--- config.mk ---
export PLATFORM = asap7
export DESIGN_NAME = coin_acceptor_frontend
export DESIGN_NICKNAME = d
export VERILOG_FILES = /design/src/rtl/coin_acceptor_frontend.sv
export SDC_FILE = /design/constraint.sdc
export NUM_CORES = 1
export LEC_CHECK = 0
export BUFFER_PORTS_ARGS = -buffer_cell BUFx4_ASAP7_75t_R
export CAP_MARGIN = 0
export CORE_AREA = 1.5 1.5 10.9 9.2
export CORNER = BC
export DETAILED_ROUTE_END_ITERATION = 12
export DIE_AREA = 0 0 12.4 10.7
export PLACE_DENSITY = 0.76
export SLEW_MARGIN = 20
export SYNTH_ARGS = -nofsm -noshare
export SYNTH_HDL_FRONTEND = slang
export SYNTH_SLANG_ARGS = --single-unit
--- constraint.sdc ---
# times in ps, capacitances in fF
create_clock -name clk -period 240 [get_ports clk]
set_input_delay 12 -clock clk [delete_from_list [all_inputs] [get_ports clk]]
set_output_delay 12 -clock clk [all_outputs]
set_load 1 [all_outputs]
--- src/rtl/coin_acceptor_frontend.sv ---
// rtl/coin_acceptor_frontend.sv - synchronize, debounce and queue three coin-sensor lines
module coin_acceptor_frontend #(
  parameter int DEBOUNCE_CYCLES = 4,
  parameter int FIFO_DEPTH      = 4
) (
  input  logic                          clk,
  input  logic                          rst,
  input  logic                          sense_25,
  input  logic                          sense_50,
  input  logic                          sense_100,
  input  logic                          out_ready,
  output logic [1:0]                    coin,
  output logic                          coin_valid,
  output logic                          jam,
  output logic                          overflow,
  output logic [$clog2(FIFO_DEPTH):0]   fifo_count
);

  localparam int                PTR_W   = $clog2(FIFO_DEPTH);
  localparam int                CNT_W   = PTR_W + 1;
  localparam logic [7:0]        DB_LAST = 8'(DEBOUNCE_CYCLES - 1);
  localparam logic [CNT_W-1:0]  DEPTH   = CNT_W'(FIFO_DEPTH);

  // Line index 0 = 25c, 1 = 50c, 2 = 1 birr; coin code is index + 1.
  logic [2:0] raw;
  logic [2:0] s1;
  logic [2:0] s2;
  logic [2:0] f;
  logic [2:0] f_d;
  logic [2:0] rise;
  logic [7:0] db_cnt [3];

  logic             push;
  logic             multi;
  logic [1:0]       push_code;
  logic             pop;
  logic             push_ok;
  logic             drop;
  logic             full;
  logic             empty;
  logic [PTR_W-1:0] wr_ptr;
  logic [PTR_W-1:0] rd_ptr;
  logic [CNT_W-1:0] count;
  logic [1:0]       mem [FIFO_DEPTH];

  assign raw  = {sense_100, sense_50, sense_25};
  assign rise = f & ~f_d;

  // Two-flop synchronizer per raw sensor line.
  always_ff @(posedge clk) begin
    if (rst) begin
      s1 <= '0;
      s2 <= '0;
    end else begin
      s1 <= raw;
      s2 <= s1;
    end
  end

  // Debounce: the filtered level follows s2 only after it has disagreed for DEBOUNCE_CYCLES edges.
  always_ff @(posedge clk) begin
    if (rst) begin
      f   <= '0;
      f_d <= '0;
      for (int i = 0; i < 3; i++) db_cnt[i] <= '0;
    end else begin
      f_d <= f;
      for (int i = 0; i < 3; i++) begin
        if (s2[i] == f[i]) begin
          db_cnt[i] <= '0;
        end else if (db_cnt[i] == DB_LAST) begin
          f[i]      <= s2[i];
          db_cnt[i] <= '0;
        end else begin
          db_cnt[i] <= db_cnt[i] + 8'd1;
        end
      end
    end
  end

  // Arbitrate same-cycle filtered rises: a lone rise pushes its code, several rises are a jam.
  always_comb begin
    push      = 1'b0;
    multi     = 1'b0;
    push_code = 2'b00;
    case (rise)
      3'b000: ;
      3'b001: begin push = 1'b1; push_code = 2'b01; end
      3'b010: begin push = 1'b1; push_code = 2'b10; end
      3'b100: begin push = 1'b1; push_code = 2'b11; end
      default: multi = 1'b1;
    endcase
  end

  assign full    = (count == DEPTH);
  assign empty   = (count == '0);
  // A pop in the same cycle frees a slot, so a push into a full queue survives it.
  assign pop     = !empty && (!coin_valid || out_ready);
  assign push_ok = push && (!full || pop);
  assign drop    = push && full && !pop;

  // Queue storage; contents need no reset since the pointers and count define validity.
  always_ff @(posedge clk) begin
    if (!rst && push_ok) mem[wr_ptr] <= push_code;
  end

  // Queue pointers and occupancy; power-of-two depth lets the pointers wrap naturally.
  always_ff @(posedge clk) begin
    if (rst) begin
      wr_ptr <= '0;
      rd_ptr <= '0;
      count  <= '0;
    end else begin
      if (push_ok) wr_ptr <= wr_ptr + 1'b1;
      if (pop)     rd_ptr <= rd_ptr + 1'b1;
      count <= count + CNT_W'(push_ok) - CNT_W'(pop);
    end
  end

  // Output register, jam pulse and sticky overflow flag.
  always_ff @(posedge clk) begin
    if (rst) begin
      coin       <= 2'b00;
      coin_valid <= 1'b0;
      jam        <= 1'b0;
      overflow   <= 1'b0;
    end else begin
      jam <= multi;
      if (drop) overflow <= 1'b1;
      if (pop) begin
        coin       <= mem[rd_ptr];
        coin_valid <= 1'b1;
      end else if (coin_valid && out_ready) begin
        coin       <= 2'b00;
        coin_valid <= 1'b0;
      end
    end
  end

  assign fifo_count = count;

endmodule
After elaboration in Yosys (flattened, before gate mapping)
Memories as Yosys holds them, arrays and structs flattened. A register that Yosys moved wholly into a read port is not among the register bits. Cells that the tools add are included.

Register bits: 24. RAM bits: 32. Input bits: 6. Output and inout port bits: 8. Word-level logic and storage cells: 122. Memories kept: 2.

Add/sub/neg operators: 7. Eq/ne operators: 10. Mux-type cells: 55. Bitwise gates (word level): 14. Reductions and logical operators: 21.

Memory list: db_cnt (words 3, width 8, read ports 3, clocked after Yosys merged registers in 0, wr ports 3, RTL line 31) `logic [7:0] db_cnt [3];`; mem (words 4, width 2, read ports 1, clocked after Yosys merged registers in 1, wr ports 1, RTL line 44) `logic [1:0] mem [FIFO_DEPTH];`.

Operator list (number): $mux 8 (9); $mux 1 (41); $add 8x1->8 const B (3); $eq 8x2->1 const B (3); $or 1x1->1 (9); $mux 2 (4); $eq 3x3->1 const B (2); $logic_and 1x1->1 (6); $logic_not 3->1 (2); $pmux 2 s3 (1); $reduce_and 2->1 (3); $logic_not 1->1 (5); $add 2x1->2 const B (2); $reduce_or 4->1 (1); $add 3x1->3 (1); $and 3x3->3 (1); $eq 1x1->1 (3); $eq 3x1->1 const B (1); $eq 3x2->1 const B (1); $not 1->1 (3); $not 3->3 (1); $reduce_or 3->1 (1); $sub 3x1->3 (1); $logic_or 1x1->1 (2); $reduce_bool 2->1 (1).

Logic depth before layout (Yosys ltp)
Gate-level depths: netlist of the first run.

Word-level depth: 9. Gate-level depth with buffers: 10. Mapped depth without buffers: 10.

Worst setup path before layout of the first run
Ideal clock, no wire load.

Path type: register to register. Start point: reg f[1]. End point: reg count[2], in the netlist fifo_count[2]. Library setup time: 15.0 ps. Arrival time: 230.0 ps. Required time: 225.0 ps. Slack: -5.1 ps. Stages on the path, launching flop included: 11. Buffers on the path: 0. Period minus slack after synthesis: 245.1 ps. Cells stage by stage: DFFHQNx1 -> INVx4 -> OA211x2 -> OA21x2 -> AOI21x1 -> AO22x1 -> NAND2x1 -> FAx1 -> XNOR2x2 -> XNOR2x2 -> AND2x2.

Longest elaborated chain between the ends: 7. Elaborated cells between the ends (all ways): 9. Those cells by class: 2 x add/sub; 3 x eq/ne; 1 x mux; 1 x bitwise; 2 x reduce/logical.

Ends and longest elaborated chain: from (decl) (RTL line 28) `logic [2:0] f;`; from (signal, indexed assignment) (RTL line 72) `f[i] <= s2[i];`; $and 3x3->3 (*) (RTL line 47) `assign rise = f & ~f_d;`; $eq 3x3->1 (tied with other cells) (RTL line 86) `case (rise)`; $reduce_or 3->1 (no source line) (*); $mux 1 (*) (RTL line 86); $logic_and 1x1->1 (*) (RTL line 99) `assign push_ok = push && (!full || pop);`; $add 3x1->3 (*) (RTL line 116) `count <= count + CNT_W'(push_ok) - CNT_W'(pop);`; $sub 3x1->3 (*) (RTL line 116); to (signal assigned) (RTL line 116); to (decl) (RTL line 43) `logic [CNT_W-1:0] count;`.

Every way passes the cells marked *; elsewhere a longest branch is shown, timed or not. A chain may end at the register's enable or synchronous reset.

Worst setup path after layout of the first run
Ends and elaborated chain as after synthesis.

==> summary.txt, run 1 <==
Placed design
  – Placement Cell Area: 40.8 um2
  – Port Buffers: 13
  – Place WS: 7.02 ps
  – Gp weighted congestion: 0.517
  – Post-DP HPWL: 384 um

Power and ir drop
  – Leak: 28.6 nW
  – Tot Pwr: 1.07 mW
  – Peak supply drop: 9310 uV
  – P per Cell Area: 24600 nW/um2

Drt
  – # DRC: 0
  – 1st-iter DRT viols: 31
  – Pre-Repair DR Iteration Count: 3
  – Routed wl M4: 29 um
  – Routed wl M3: 254 um
  – Via/cell ratio: 6.18
  – M2 WL: 219 um
  – Final wirelength: 516 um
  – Vias: 2280
  – Drt wl/cell: 1.40 um
  – Post-route ant nets: 0

Floorplan
  – Row count: 28
  – # IOs: 14
  – CORE AREA: 70.6 um2
  – Die area: 133 um2
  – Initial Utilization: 52.7%
  – Chip height: 10.7 um
  – Die width: 12.4 um

STA
  – Setup TNS: 0 ps
  – Endpoints failing setup: 0
  – Fin crit share: 96.7%
  – Fin crit period: 232 ps
  – Final Hold Vio Count: 0
  – Max Freq: 4.31 GHz
  – Pins over their slew limit: 0
  – RSZ-0062 raised after global routing: no
  – Worst Slack Setup Final: 7.90 ps
  – Slew @ Worst Pin: 51.7 ps
  – Clk_skew: 3.84 ps
  – Rel. slew slack: 83.8%

Logic synthesis
  – Post-synth top area share: 45.4%
  – Count of cell types in the netlist: 30
  – Post-Syn Area: 37.3 um2
  – Synth top area cells: DFFHQNx1 (45%), AND3x1 (4.9%), NAND2x1 (4.9%), AND2x2 (4.7%), NOR2x1 (4.5%)
  – Leading area contributor after synthesis: DFFHQNx1
  – Yosys reg bits: 58
  – Yosys warning total: 1
  – Avg Synthesized Cell Area: 0.138 um2
  – Register area share after synthesis: 45.4%
  – Post-Syn Instances: 269
  – Syn Nets: 276

Layout
  – Utilization after layout: 61.2%
  – Final Cell Area: 43.2 um2
  – Ratio of cells with drive above 1 in the final layout: 38.7%
  – Most frequent cells in the layout: DFFHQNx1 (57), AND3x1 (21), NAND2x1 (21)
  – Net count, final: 315
  – Number of diodes: 0
  – Area grow syn2layout: 16.1%
  – Filler Cell Count: 359
  – Commonest non-fill, non-tap cell in the layout: DFFHQNx1

Critical path
  – Crit path max fanout: 4
  – Worst setup SP type: flip-flop
  – CP Class: flip-flop to flip-flop
  – Worst Setup End Kind: flip-flop
  – Crit path arrival time: 269 ps
  – Critical Path RT: 277 ps
  – R2r setup slk: 8 ps

Clocking
  – Maximum root-to-sink buffer count: 2
  – CTS Buf Count: 9
  – Clk slew on worst S/H paths: 23 ps
  – H-Tree Depth: 3
  – Hold_buf cts: 9
  – Root Driver: BUFx2
  – CTS tree: built
  – Setup Buffers After CTS: 0
  – Clock Sinks: 58
  – Resize count post-CTS: 0
  – Latest clock arrival within the worst-skew pair: 44 ps

Global routing
  – Number of global-route vias before repair: 2243
  – First-pass GRT wire length: 904 um
  – Grt ovf: 0
  – Largest net degree at the start of global routing: 17
  – Global-route usage over all layers: 5.24%

Run
  – Max-Cap Viols: 0

Worst hold path
  – Worst hold path type: input port to flip-flop

Status
  – Status: completed
-- metrics by stage --
stage / std cells / hold slack (ps)
2_1_floorplan: 269 / 14.2
3_3_place_gp: 344 / 31.5
3_5_place_dp: 344 / 31.8
4_1_cts: 369 / 2.24
5_1_grt: 369 / 2.12
6_report: 369 / 3.86
-- critical path, stage by stage, from the launching register on --
cell,delay (ps)
DFFHQNx2,50
INVx4,8
OA211x2,29
OA21x2,18
AOI21x1,10
AO22x2,19
NAND2x1,9
FAx1,18
XNOR2x2,28
XNOR2x2,20
AND2x2,14
-- path summary, 6_finish.rpt --
check	from	endpoint	cells past startpoint
max	f[1]	fifo_count[2]	10
min	out_ready	coin[0]	4
max reg2reg	f[1]	fifo_count[2]	10
min reg2reg	s1[2]	s2[2]	1
-- power by group --
group | switching (mW) | internal (mW)
registers | 0.0322 | 0.421
logic | 0.118 | 0.189
clock network | 0.139 | 0.167
-- kinds of logic after synthesis --
group	share of synthesized area, %
simple gates	29.5
flops	45.4
compound gates	13.7
buf+inv	3.91
xor+xnor	6.89
fa+ha+maj	0.548
-- cell usage after synthesis --
library cell   n
AOI221x1       1
NAND2x2        1
AO22x1         2
OA211x2        8
OAI21x1       10
INVx1         20
OR3x1         19
NOR3x1         3
AND2x2        20
INVx4          1
OR4x1          1
OR3x2          2
NAND2x1       21
FAx1           1
OA21x2        11
NOR2x1        19
AOI211x1       1
XNOR2x2        8
AOI21x1        1
AO21x1         9
AND3x1        21
BUFx2          4
OR2x2          8
AO21x2         2
AOI22x1        1
DFFHQNx1      58
INVx2          1
AND4x1         6
BUFx6f         1
XOR2x2         8
-- registers in the layout, summed over array words and instances, names as in the netlist, named ones only --
register,cells
coin_valid,1
coin,2
wr_ptr,2
rd_ptr,2
jam,1
overflow,1
s2,3
f,3
db_cnt,24
f_d,3
fifo_count,3
s1,3
mem,8
-- final cells by class --
type                            instances  area (um2)  area share [%]
Clock buffer                           14        1.68            3.88
Tap cell                               56        1.63            3.78
Multi-Input combinational cell        184        18.9            43.7
Timing Repair Buffer                   33        2.95            6.81
Clock inverter                          2       0.146           0.337
Sequential cell                        58        16.9            39.1
Inverter                               22        1.02            2.36
-- per-layer routing --
layer	vias to the layer above	track usage, %	part of all wire, %
M7	-	0	0
M6	0	0	0
M5	0	1.84	2.3
M4	17	2.22	5.6
M3	63	10.4	49
M2	1222	11.0	42
M1	978	-	-
Note: power is estimated with default switching activity, not from simulation.
==> run 2: changes to the inputs <==
--- a/config.mk
+++ b/config.mk
@@ -7,11 +7,11 @@
 export LEC_CHECK = 0
 export BUFFER_PORTS_ARGS = -buffer_cell BUFx4_ASAP7_75t_R
 export CAP_MARGIN = 0
-export CORE_AREA = 1.5 1.5 10.9 9.2
+export CORE_AREA = 1.5 1.5 10.1 8.6
 export CORNER = BC
 export DETAILED_ROUTE_END_ITERATION = 12
-export DIE_AREA = 0 0 12.4 10.7
-export PLACE_DENSITY = 0.76
+export DIE_AREA = 0 0 11.6 10.1
+export PLACE_DENSITY = 0.84
 export SLEW_MARGIN = 20
 export SYNTH_ARGS = -nofsm -noshare
 export SYNTH_HDL_FRONTEND = slang
==> constraint.sdc (replaced) <==
# times in ps, capacitances in fF
create_clock -name clk -period 280 [get_ports clk]
set_input_delay 14 -clock clk [delete_from_list [all_inputs] [get_ports clk]]
set_output_delay 14 -clock clk [all_outputs]
set_load 1 [all_outputs]
==> summary.txt, run 2 (synthesized netlist as in run 1, its figures left out) <==
STA
  – Slew @ Worst Pin: 53.0 ps (was 51.7 ps)
  – Rel. slew slack: 83.5% (was 83.8%)
  – Final Hold Vio Count: 0 (unchanged)
  – Max Freq: 4.00 GHz (was 4.31 GHz)
  – Endpoints failing setup: 0 (unchanged)
  – Fin crit period: 250 ps (was 232 ps)
  – Pins over their slew limit: 0 (unchanged)
  – Setup TNS: 0 ps (unchanged)
  – Clk_skew: 3.62 ps (was 3.84 ps)
  – Worst hold margin: 3.63 ps (was 3.86 ps)
  – Fin crit share: 89.4% (was 96.7%)
  – Worst Slack Setup Final: 29.7 ps (was 7.90 ps)
  – RSZ-0062 raised after global routing: no (unchanged)

Floorplan
  – Row count: 25 (was 28)
  – # IOs: 14 (unchanged)
  – Initial Utilization: 64.3% (was 52.7%)
  – Chip height: 10.1 um (was 10.7 um)
  – CORE AREA: 58.0 um2 (was 70.6 um2)
  – Die width: 11.6 um (was 12.4 um)
  – Die area: 117 um2 (was 133 um2)

Power and ir drop
  – Leak: 27.0 nW (was 28.6 nW)
  – P per Cell Area: 21100 nW/um2 (was 24600 nW/um2)
  – Combinational power share: 28.2% (was 28.8%)
  – Psw: 0.235 mW (was 0.289 mW)
  – Clock power share: 27.6% (was 28.7%)
  – Int Power: 0.649 mW (was 0.776 mW)
  – Switching Fraction: 26.6% (was 27.1%)
  – Seq pwr share: 44.2% (was 42.5%)
  – Peak supply drop: 5200 uV (was 9310 uV)

Layout
  – Number of flip-flops in the largest register: 24 (unchanged)
  – Utilization after layout: 72.3% (was 61.2%)
  – Post-route insts no fill: 351 (was 369)
  – Net count, final: 303 (was 315)
  – Largest Register: db_cnt (unchanged)
  – Commonest non-fill, non-tap cell in the layout: DFFHQNx1 (unchanged)
  – Number of diodes: 0 (unchanged)
  – Largest regs: db_cnt (24), mem (8) (unchanged)
  – Area grow syn2layout: 12.4% (was 16.1%)
  – Most frequent cells in the layout: DFFHQNx1 (58), AND3x1 (21), NAND2x1 (21) (was DFFHQNx1 (57), AND3x1 (21), NAND2x1 (21))
  – Ratio of cells with drive above 1 in the final layout: 35.5% (was 38.7%)

Clocking
  – CTS tree: built (unchanged)
  – H-Tree Depth: 3 (unchanged)
  – Latest clock arrival within the worst-skew pair: 44 ps (about the same)
  – Clk slew on worst S/H paths: 22 ps (was 23 ps)
  – CTS Buf Count: 9 (unchanged)
  – Setup Buffers After CTS: 0 (unchanged)
  – Maximum root-to-sink buffer count: 2 (unchanged)
  – Clock Sinks: 58 (unchanged)
  – Root Driver: BUFx2 (unchanged)

Critical path
  – Reg2Reg Depth: 10 (unchanged)
  – Crit path arrival time: 286 ps (was 269 ps)
  – Reg2reg end: fifo_count[2] (unchanged)
  – CP delay by family, top: compound AO/OA/AOI/OAI gates (unchanged)
  – Crit-path cells: INVx4, OA211x2, OA21x2, AOI21x1, AO22x1, NAND2x1, FAx1, XNOR2x2, XNOR2x2, AND2x2 (was INVx4, OA211x2, OA21x2, AOI21x1, AO22x2, NAND2x1, FAx1, XNOR2x2, XNOR2x2, AND2x2)
  – Crit path max fanout: 4 (unchanged)
  – CP max stage cell: DFFHQNx1 (was DFFHQNx2)
  – Worst path max stage delay: 55 ps (was 50 ps)
  – Reg2reg start: f[1] (unchanged)
  – Buf+Inv Stages, Crit Path: 1 (unchanged)
  – Critical Path RT: 315 ps (was 277 ps)
  – Worst Setup End Kind: flip-flop (unchanged)
  – CP Class: flip-flop to flip-flop (unchanged)
  – Most used cell, CP: XNOR2x2 (unchanged)
  – R2r setup slk: 30 ps (was 8 ps)
  – Worst setup SP type: flip-flop (unchanged)

Drt
  – Pre-Repair DR Iteration Count: 2 (was 3)
  – Post-route ant nets: 0 (unchanged)
  – Vias: 2254 (was 2280)
  – # DRC: 0 (unchanged)
  – 1st-iter DRT viols: 50 (was 31)
  – Final wirelength: 497 um (was 516 um)
  – Drt wl/cell: 1.42 um (was 1.40 um)
  – Via/cell ratio: 6.42 (was 6.18)

Global routing
  – Global-route usage over all layers: 5.60% (was 5.24%)
  – Largest net degree at the start of global routing: 19 (was 17)
  – First-pass GRT wire length: 849 um (was 904 um)
  – Grt ovf: 0 (unchanged)
  – Number of global-route vias before repair: 2115 (was 2243)

Status
  – Status: completed (unchanged)

Placed design
  – Placed instance count: 328 (was 344)
  – Port Buffers: 13 (unchanged)
  – Place WS: 28.7 ps (was 7.02 ps)
  – Post-DP HPWL: 366 um (was 384 um)
  – Gp weighted congestion: 0.509 (was 0.517)

Worst hold path
  – WHS Path Cells: 3 (was 4)
  – Hold Startpoint: rst (was out_ready)
  – Worst hold path type: input port to flip-flop (unchanged)
  – End of the worst hold path: f_d[1] (was coin[0])

Run
  – Max-Cap Viols: 0 (unchanged)
-- run 2: cell types whose count changed in the layout (fill, tap and decap cells not counted) --
| cell | previous run | this run |
|---|---|---|
| DFFHQNx2 | 1 | 0 |
| AO22x1 | 1 | 2 |
| INVx3 | 2 | 0 |
| BUFx24 | 1 | 0 |
| BUFx12 | 1 | 3 |
| AO22x2 | 1 | 0 |
| BUFx3 | 11 | 1 |
| BUFx2 | 18 | 19 |
| BUFx4f | 3 | 1 |
| DFFHQNx1 | 57 | 58 |
-- run 2: how the worst max path moves through the flow --
stage                     to  cells past startpoint  slack, ps  start
2_1_floorplan  fifo_count[2]                     10         35   f[1]
3_3_place_gp   fifo_count[2]                     10         31   f[1]
3_5_place_dp   fifo_count[2]                     10         29   f[1]
4_1_cts        fifo_count[2]                     10         30   f[1]
5_1_grt        fifo_count[2]                     10         23   f[1]
6_report       fifo_count[2]                     10         30   f[1]
-- run 2: metrics by stage --
step | instance area [um2] | power, mW
6_report | 41.9 | 0.884
5_1_grt | 41.9 | 0.909
4_1_cts | 41.9 | 0.888
3_5_place_dp | 39.7 | 0.651
3_3_place_gp | 39.7 | 0.648
2_1_floorplan | 37.3 | 0.608
-- run 2: worst min-delay path: cells and delay by family --
family / cells / cell delay (ps)
buf+inv: 2 / 35
simple gates: 1 / 9
-- run 2: power groups by stage --
stage	combinational, mW	sequential [mW]	clock, mW
after global routing	0.260	0.392	0.256
after CTS	0.251	0.390	0.247
after detailed placement	0.248	0.403	0
after global placement	0.245	0.402	0
after floorplan	0.214	0.394	0
final	0.249	0.390	0.244
-- run 2: area by class of cell --
type / instances / area (um2)
Multi-Input combinational cell: 184 / 18.9
Sequential cell: 58 / 16.9
Fill cell: 282 / 16.1
Timing Repair Buffer: 21 / 1.92
Clock buffer: 16 / 1.69
Tap cell: 50 / 1.46
Inverter: 22 / 1.02
-- run 2: routing by layer --
metal  track usage, %  vias to the layer above  routed length, um
M7                  0                        -                  0
M6                  0                        0                  0
M5               2.16                        0                 15
M4               2.64                       18                 30
M3               11.0                       66                242
M2               11.6                     1216                209
M1                  -                      954                  -
-- run 2: what timing repair did --
| action | 4_1_cts | 5_1_grt |
|---|---|---|
| hold endpoints to repair | 12 | 0 |
| hold buffers | 7 | 0 |
| gates resized for setup | 0 | 0 |
| endpoints found under the setup margin | 0 | 0 |
==> run 3: changes to the inputs <==
--- a/config.mk
+++ b/config.mk
@@ -5,8 +5,7 @@
 export SDC_FILE = /design/constraint.sdc
 export NUM_CORES = 1
 export LEC_CHECK = 0
-export BUFFER_PORTS_ARGS = -buffer_cell BUFx4_ASAP7_75t_R
-export CAP_MARGIN = 0
+export BUFFER_PORTS_ARGS = -buffer_cell BUFx2_ASAP7_75t_R
 export CORE_AREA = 1.5 1.5 10.1 8.6
 export CORNER = BC
 export DETAILED_ROUTE_END_ITERATION = 12
==> summary.txt, run 3 (synthesized netlist as in run 1, its figures left out) <==
Status
  – Status: completed (unchanged)

Global routing
  – M3 Use GR: 10.8% (was 11.0%)
  – Number of global-route vias before repair: 2071 (was 2115)
  – Global-route usage over all layers: 5.59% (was 5.60%)
  – Largest net degree at the start of global routing: 19 (unchanged)
  – M4 Usage GRT: 3.01% (was 2.64%)
  – Global Route M2 Usage: 11.9% (was 11.6%)
  – First-pass GRT wire length: 851 um (was 849 um)
  – Global routing's busiest layer: M2 (unchanged)
  – Grt ovf: 0 (unchanged)

STA
  – Rel. slew slack: 79.5% (was 83.5%)
  – Fin crit share: 89.0% (was 89.4%)
  – Pins over their slew limit: 0 (unchanged)
  – Max Freq: 4.01 GHz (was 4.00 GHz)
  – Slew @ Worst Pin: 65.5 ps (was 53.0 ps)
  – Final Hold Vio Count: 0 (unchanged)
  – Fin crit period: 249 ps (was 250 ps)
  – RSZ-0062 raised after global routing: no (unchanged)
  – Clk_skew: 3.40 ps (was 3.62 ps)
  – Setup TNS: 0 ps (unchanged)
  – Worst hold margin: 3.60 ps (was 3.63 ps)
  – Endpoints failing setup: 0 (unchanged)

Layout
  – Multi-input logic area: 18.9 um2 (unchanged)
  – Number of diodes: 0 (unchanged)
  – Final Cell Area: 41.4 um2 (was 41.9 um2)
  – Most frequent cells in the layout: DFFHQNx1 (58), BUFx2 (31), AND3x1 (21), NAND2x1 (21) (was DFFHQNx1 (58), AND3x1 (21), NAND2x1 (21))
  – Number of flip-flops in the largest register: 24 (unchanged)
  – Register area: 16.9 um2 (unchanged)
  – Commonest non-fill, non-tap cell in the layout: DFFHQNx1 (unchanged)
  – Net count, final: 303 (unchanged)
  – Ratio of cells with drive above 1 in the final layout: 35.5% (unchanged)
  – Largest Register: db_cnt (unchanged)
  – Area grow syn2layout: 11.2% (was 12.4%)
  – Filler Cell Count: 315 (was 282)
  – Largest regs: db_cnt (24), mem (8) (unchanged)

Critical path
  – Crit path depth: 10 (unchanged)
  – Reg2reg end: fifo_count[2] (unchanged)
  – CP max stage cell: DFFHQNx1 (unchanged)
  – Crit path max fanout: 4 (unchanged)
  – Worst setup SP type: flip-flop (unchanged)
  – Critical Path Source: f[1] (unchanged)
  – Reg2Reg Depth: 10 (unchanged)
  – Crit path capture: fifo_count[2] (unchanged)
  – Critical Path RT: 316 ps (was 315 ps)
  – Crit-path cells: INVx4, OA211x2, OA21x2, AOI21x1, AO22x1, NAND2x1, FAx1, XNOR2x2, XNOR2x2, AND2x2 (unchanged)
  – CP delay by family, top: compound AO/OA/AOI/OAI gates (unchanged)
  – Worst Setup End Kind: flip-flop (unchanged)
  – Worst path max stage delay: 55 ps (about the same)
  – Most used cell, CP: XNOR2x2 (unchanged)
  – Crit path arrival time: 285 ps (was 286 ps)
  – Buf+Inv Stages, Crit Path: 1 (unchanged)
  – R2r setup slk: 31 ps (was 30 ps)
  – CP Class: flip-flop to flip-flop (unchanged)
  – Reg2reg start: f[1] (unchanged)

Drt
  – Via/cell ratio: 6.42 (about the same)
  – Final wirelength: 499 um (was 497 um)
  – 1st-iter DRT viols: 51 (was 50)
  – Drt wl/cell: 1.42 um (about the same)
  – Post-route ant nets: 0 (unchanged)
  – Pre-Repair DR Iteration Count: 2 (unchanged)
  – # DRC: 0 (unchanged)
  – Vias: 2253 (was 2254)

Floorplan
  – Chip height: 10.1 um (unchanged)
  – Die width: 11.6 um (unchanged)
  – Initial Utilization: 64.3% (unchanged)
  – CORE AREA: 58.0 um2 (unchanged)
  – # IOs: 14 (unchanged)
  – Die area: 117 um2 (unchanged)
  – Row count: 25 (unchanged)

Placed design
  – Post-DP HPWL: 367 um (was 366 um)
  – Port Buffers: 13 (unchanged)
  – Placement Cell Area: 39.3 um2 (was 39.7 um2)
  – Gp weighted congestion: 0.514 (was 0.509)

Power and ir drop
  – Leak: 26.5 nW (was 27.0 nW)
  – Tot Pwr: 0.862 mW (was 0.884 mW)
  – Peak supply drop: 4560 uV (was 5200 uV)
  – P per Cell Area: 20800 nW/um2 (was 21100 nW/um2)

Clocking
  – Latest clock arrival within the worst-skew pair: 44 ps (about the same)
  – Clk slew on worst S/H paths: 21 ps (was 22 ps)
  – Maximum root-to-sink buffer count: 2 (unchanged)
  – Clock Sinks: 58 (unchanged)
  – Root Driver: BUFx2 (unchanged)
  – CTS tree: built (unchanged)
  – CTS Buf Count: 9 (unchanged)
  – H-Tree Depth: 3 (unchanged)

Run
  – Max-Cap Viols: 0 (unchanged)

Worst hold path
  – Worst hold path type: input port to flip-flop (unchanged)
==> run 3: cell count changes in the layout (fill, tap and decap cells not counted) <==
cell    change
BUFx12      -1
BUFx4      -13
BUFx2      +12
BUFx4f      +2
==> run 3: where the power goes <==
part	total [mW]	switching, mW	internal, mW	leakage, nW
Combinational	0.239	0.0973	0.141	16.0
Sequential	0.390	0.0289	0.361	9.29
Clock	0.234	0.109	0.125	1.20
==> run 3: final cells by class <==
class | count | share of cell area, %
multi-input combinational | 184 | 45.6
clock buffer | 16 | 3.91
sequential | 58 | 40.8
tap | 50 | 3.52
inverter | 22 | 2.46
timing repair buffer | 21 | 3.73
==> run 3: timing repair <==
action	in CTS	in global routing
setup buffers	0	0
hold buffers	7	0
resized for setup	0	0
endpoints found under the hold margin	11	0
==> run 3: routing by layer <==
metal / routed length, um / share of wire, %
M3: 239 / 48
M5: 11 / 2.2
M7: 0 / 0
M4: 33 / 6.6
M6: 0 / 0
M2: 214 / 43
==> run 3: tightest hold or removal path: stages <==
cell and delay [ps]:
BUFx2 11, BUFx2 12, BUFx2 12, AND2x2 12
==> run 3: worst min-delay path by stage <==
stage	depth (start not counted)	start	endpoint
5_1_grt	4	sense_25	s1[0]
6_report	4	sense_100	s1[2]
2_1_floorplan	1	sense_25	s1[0]
3_3_place_gp	2	sense_25	s1[0]
3_5_place_dp	2	sense_50	s1[1]
4_1_cts	4	sense_100	s1[2]
==> run 3: stage by stage <==
| step | util (%) | worst slack [ps] | instances |
|---|---|---|---|
| final | 71.5 | 30.8 | 351 |
| after global routing | 71.5 | 24.6 | 351 |
| after CTS | 71.5 | 30.6 | 351 |
| after detailed placement | 67.8 | 28.3 | 328 |
| after global placement | 67.8 | 31.0 | 328 |
| after floorplan | - | 34.9 | 269 |
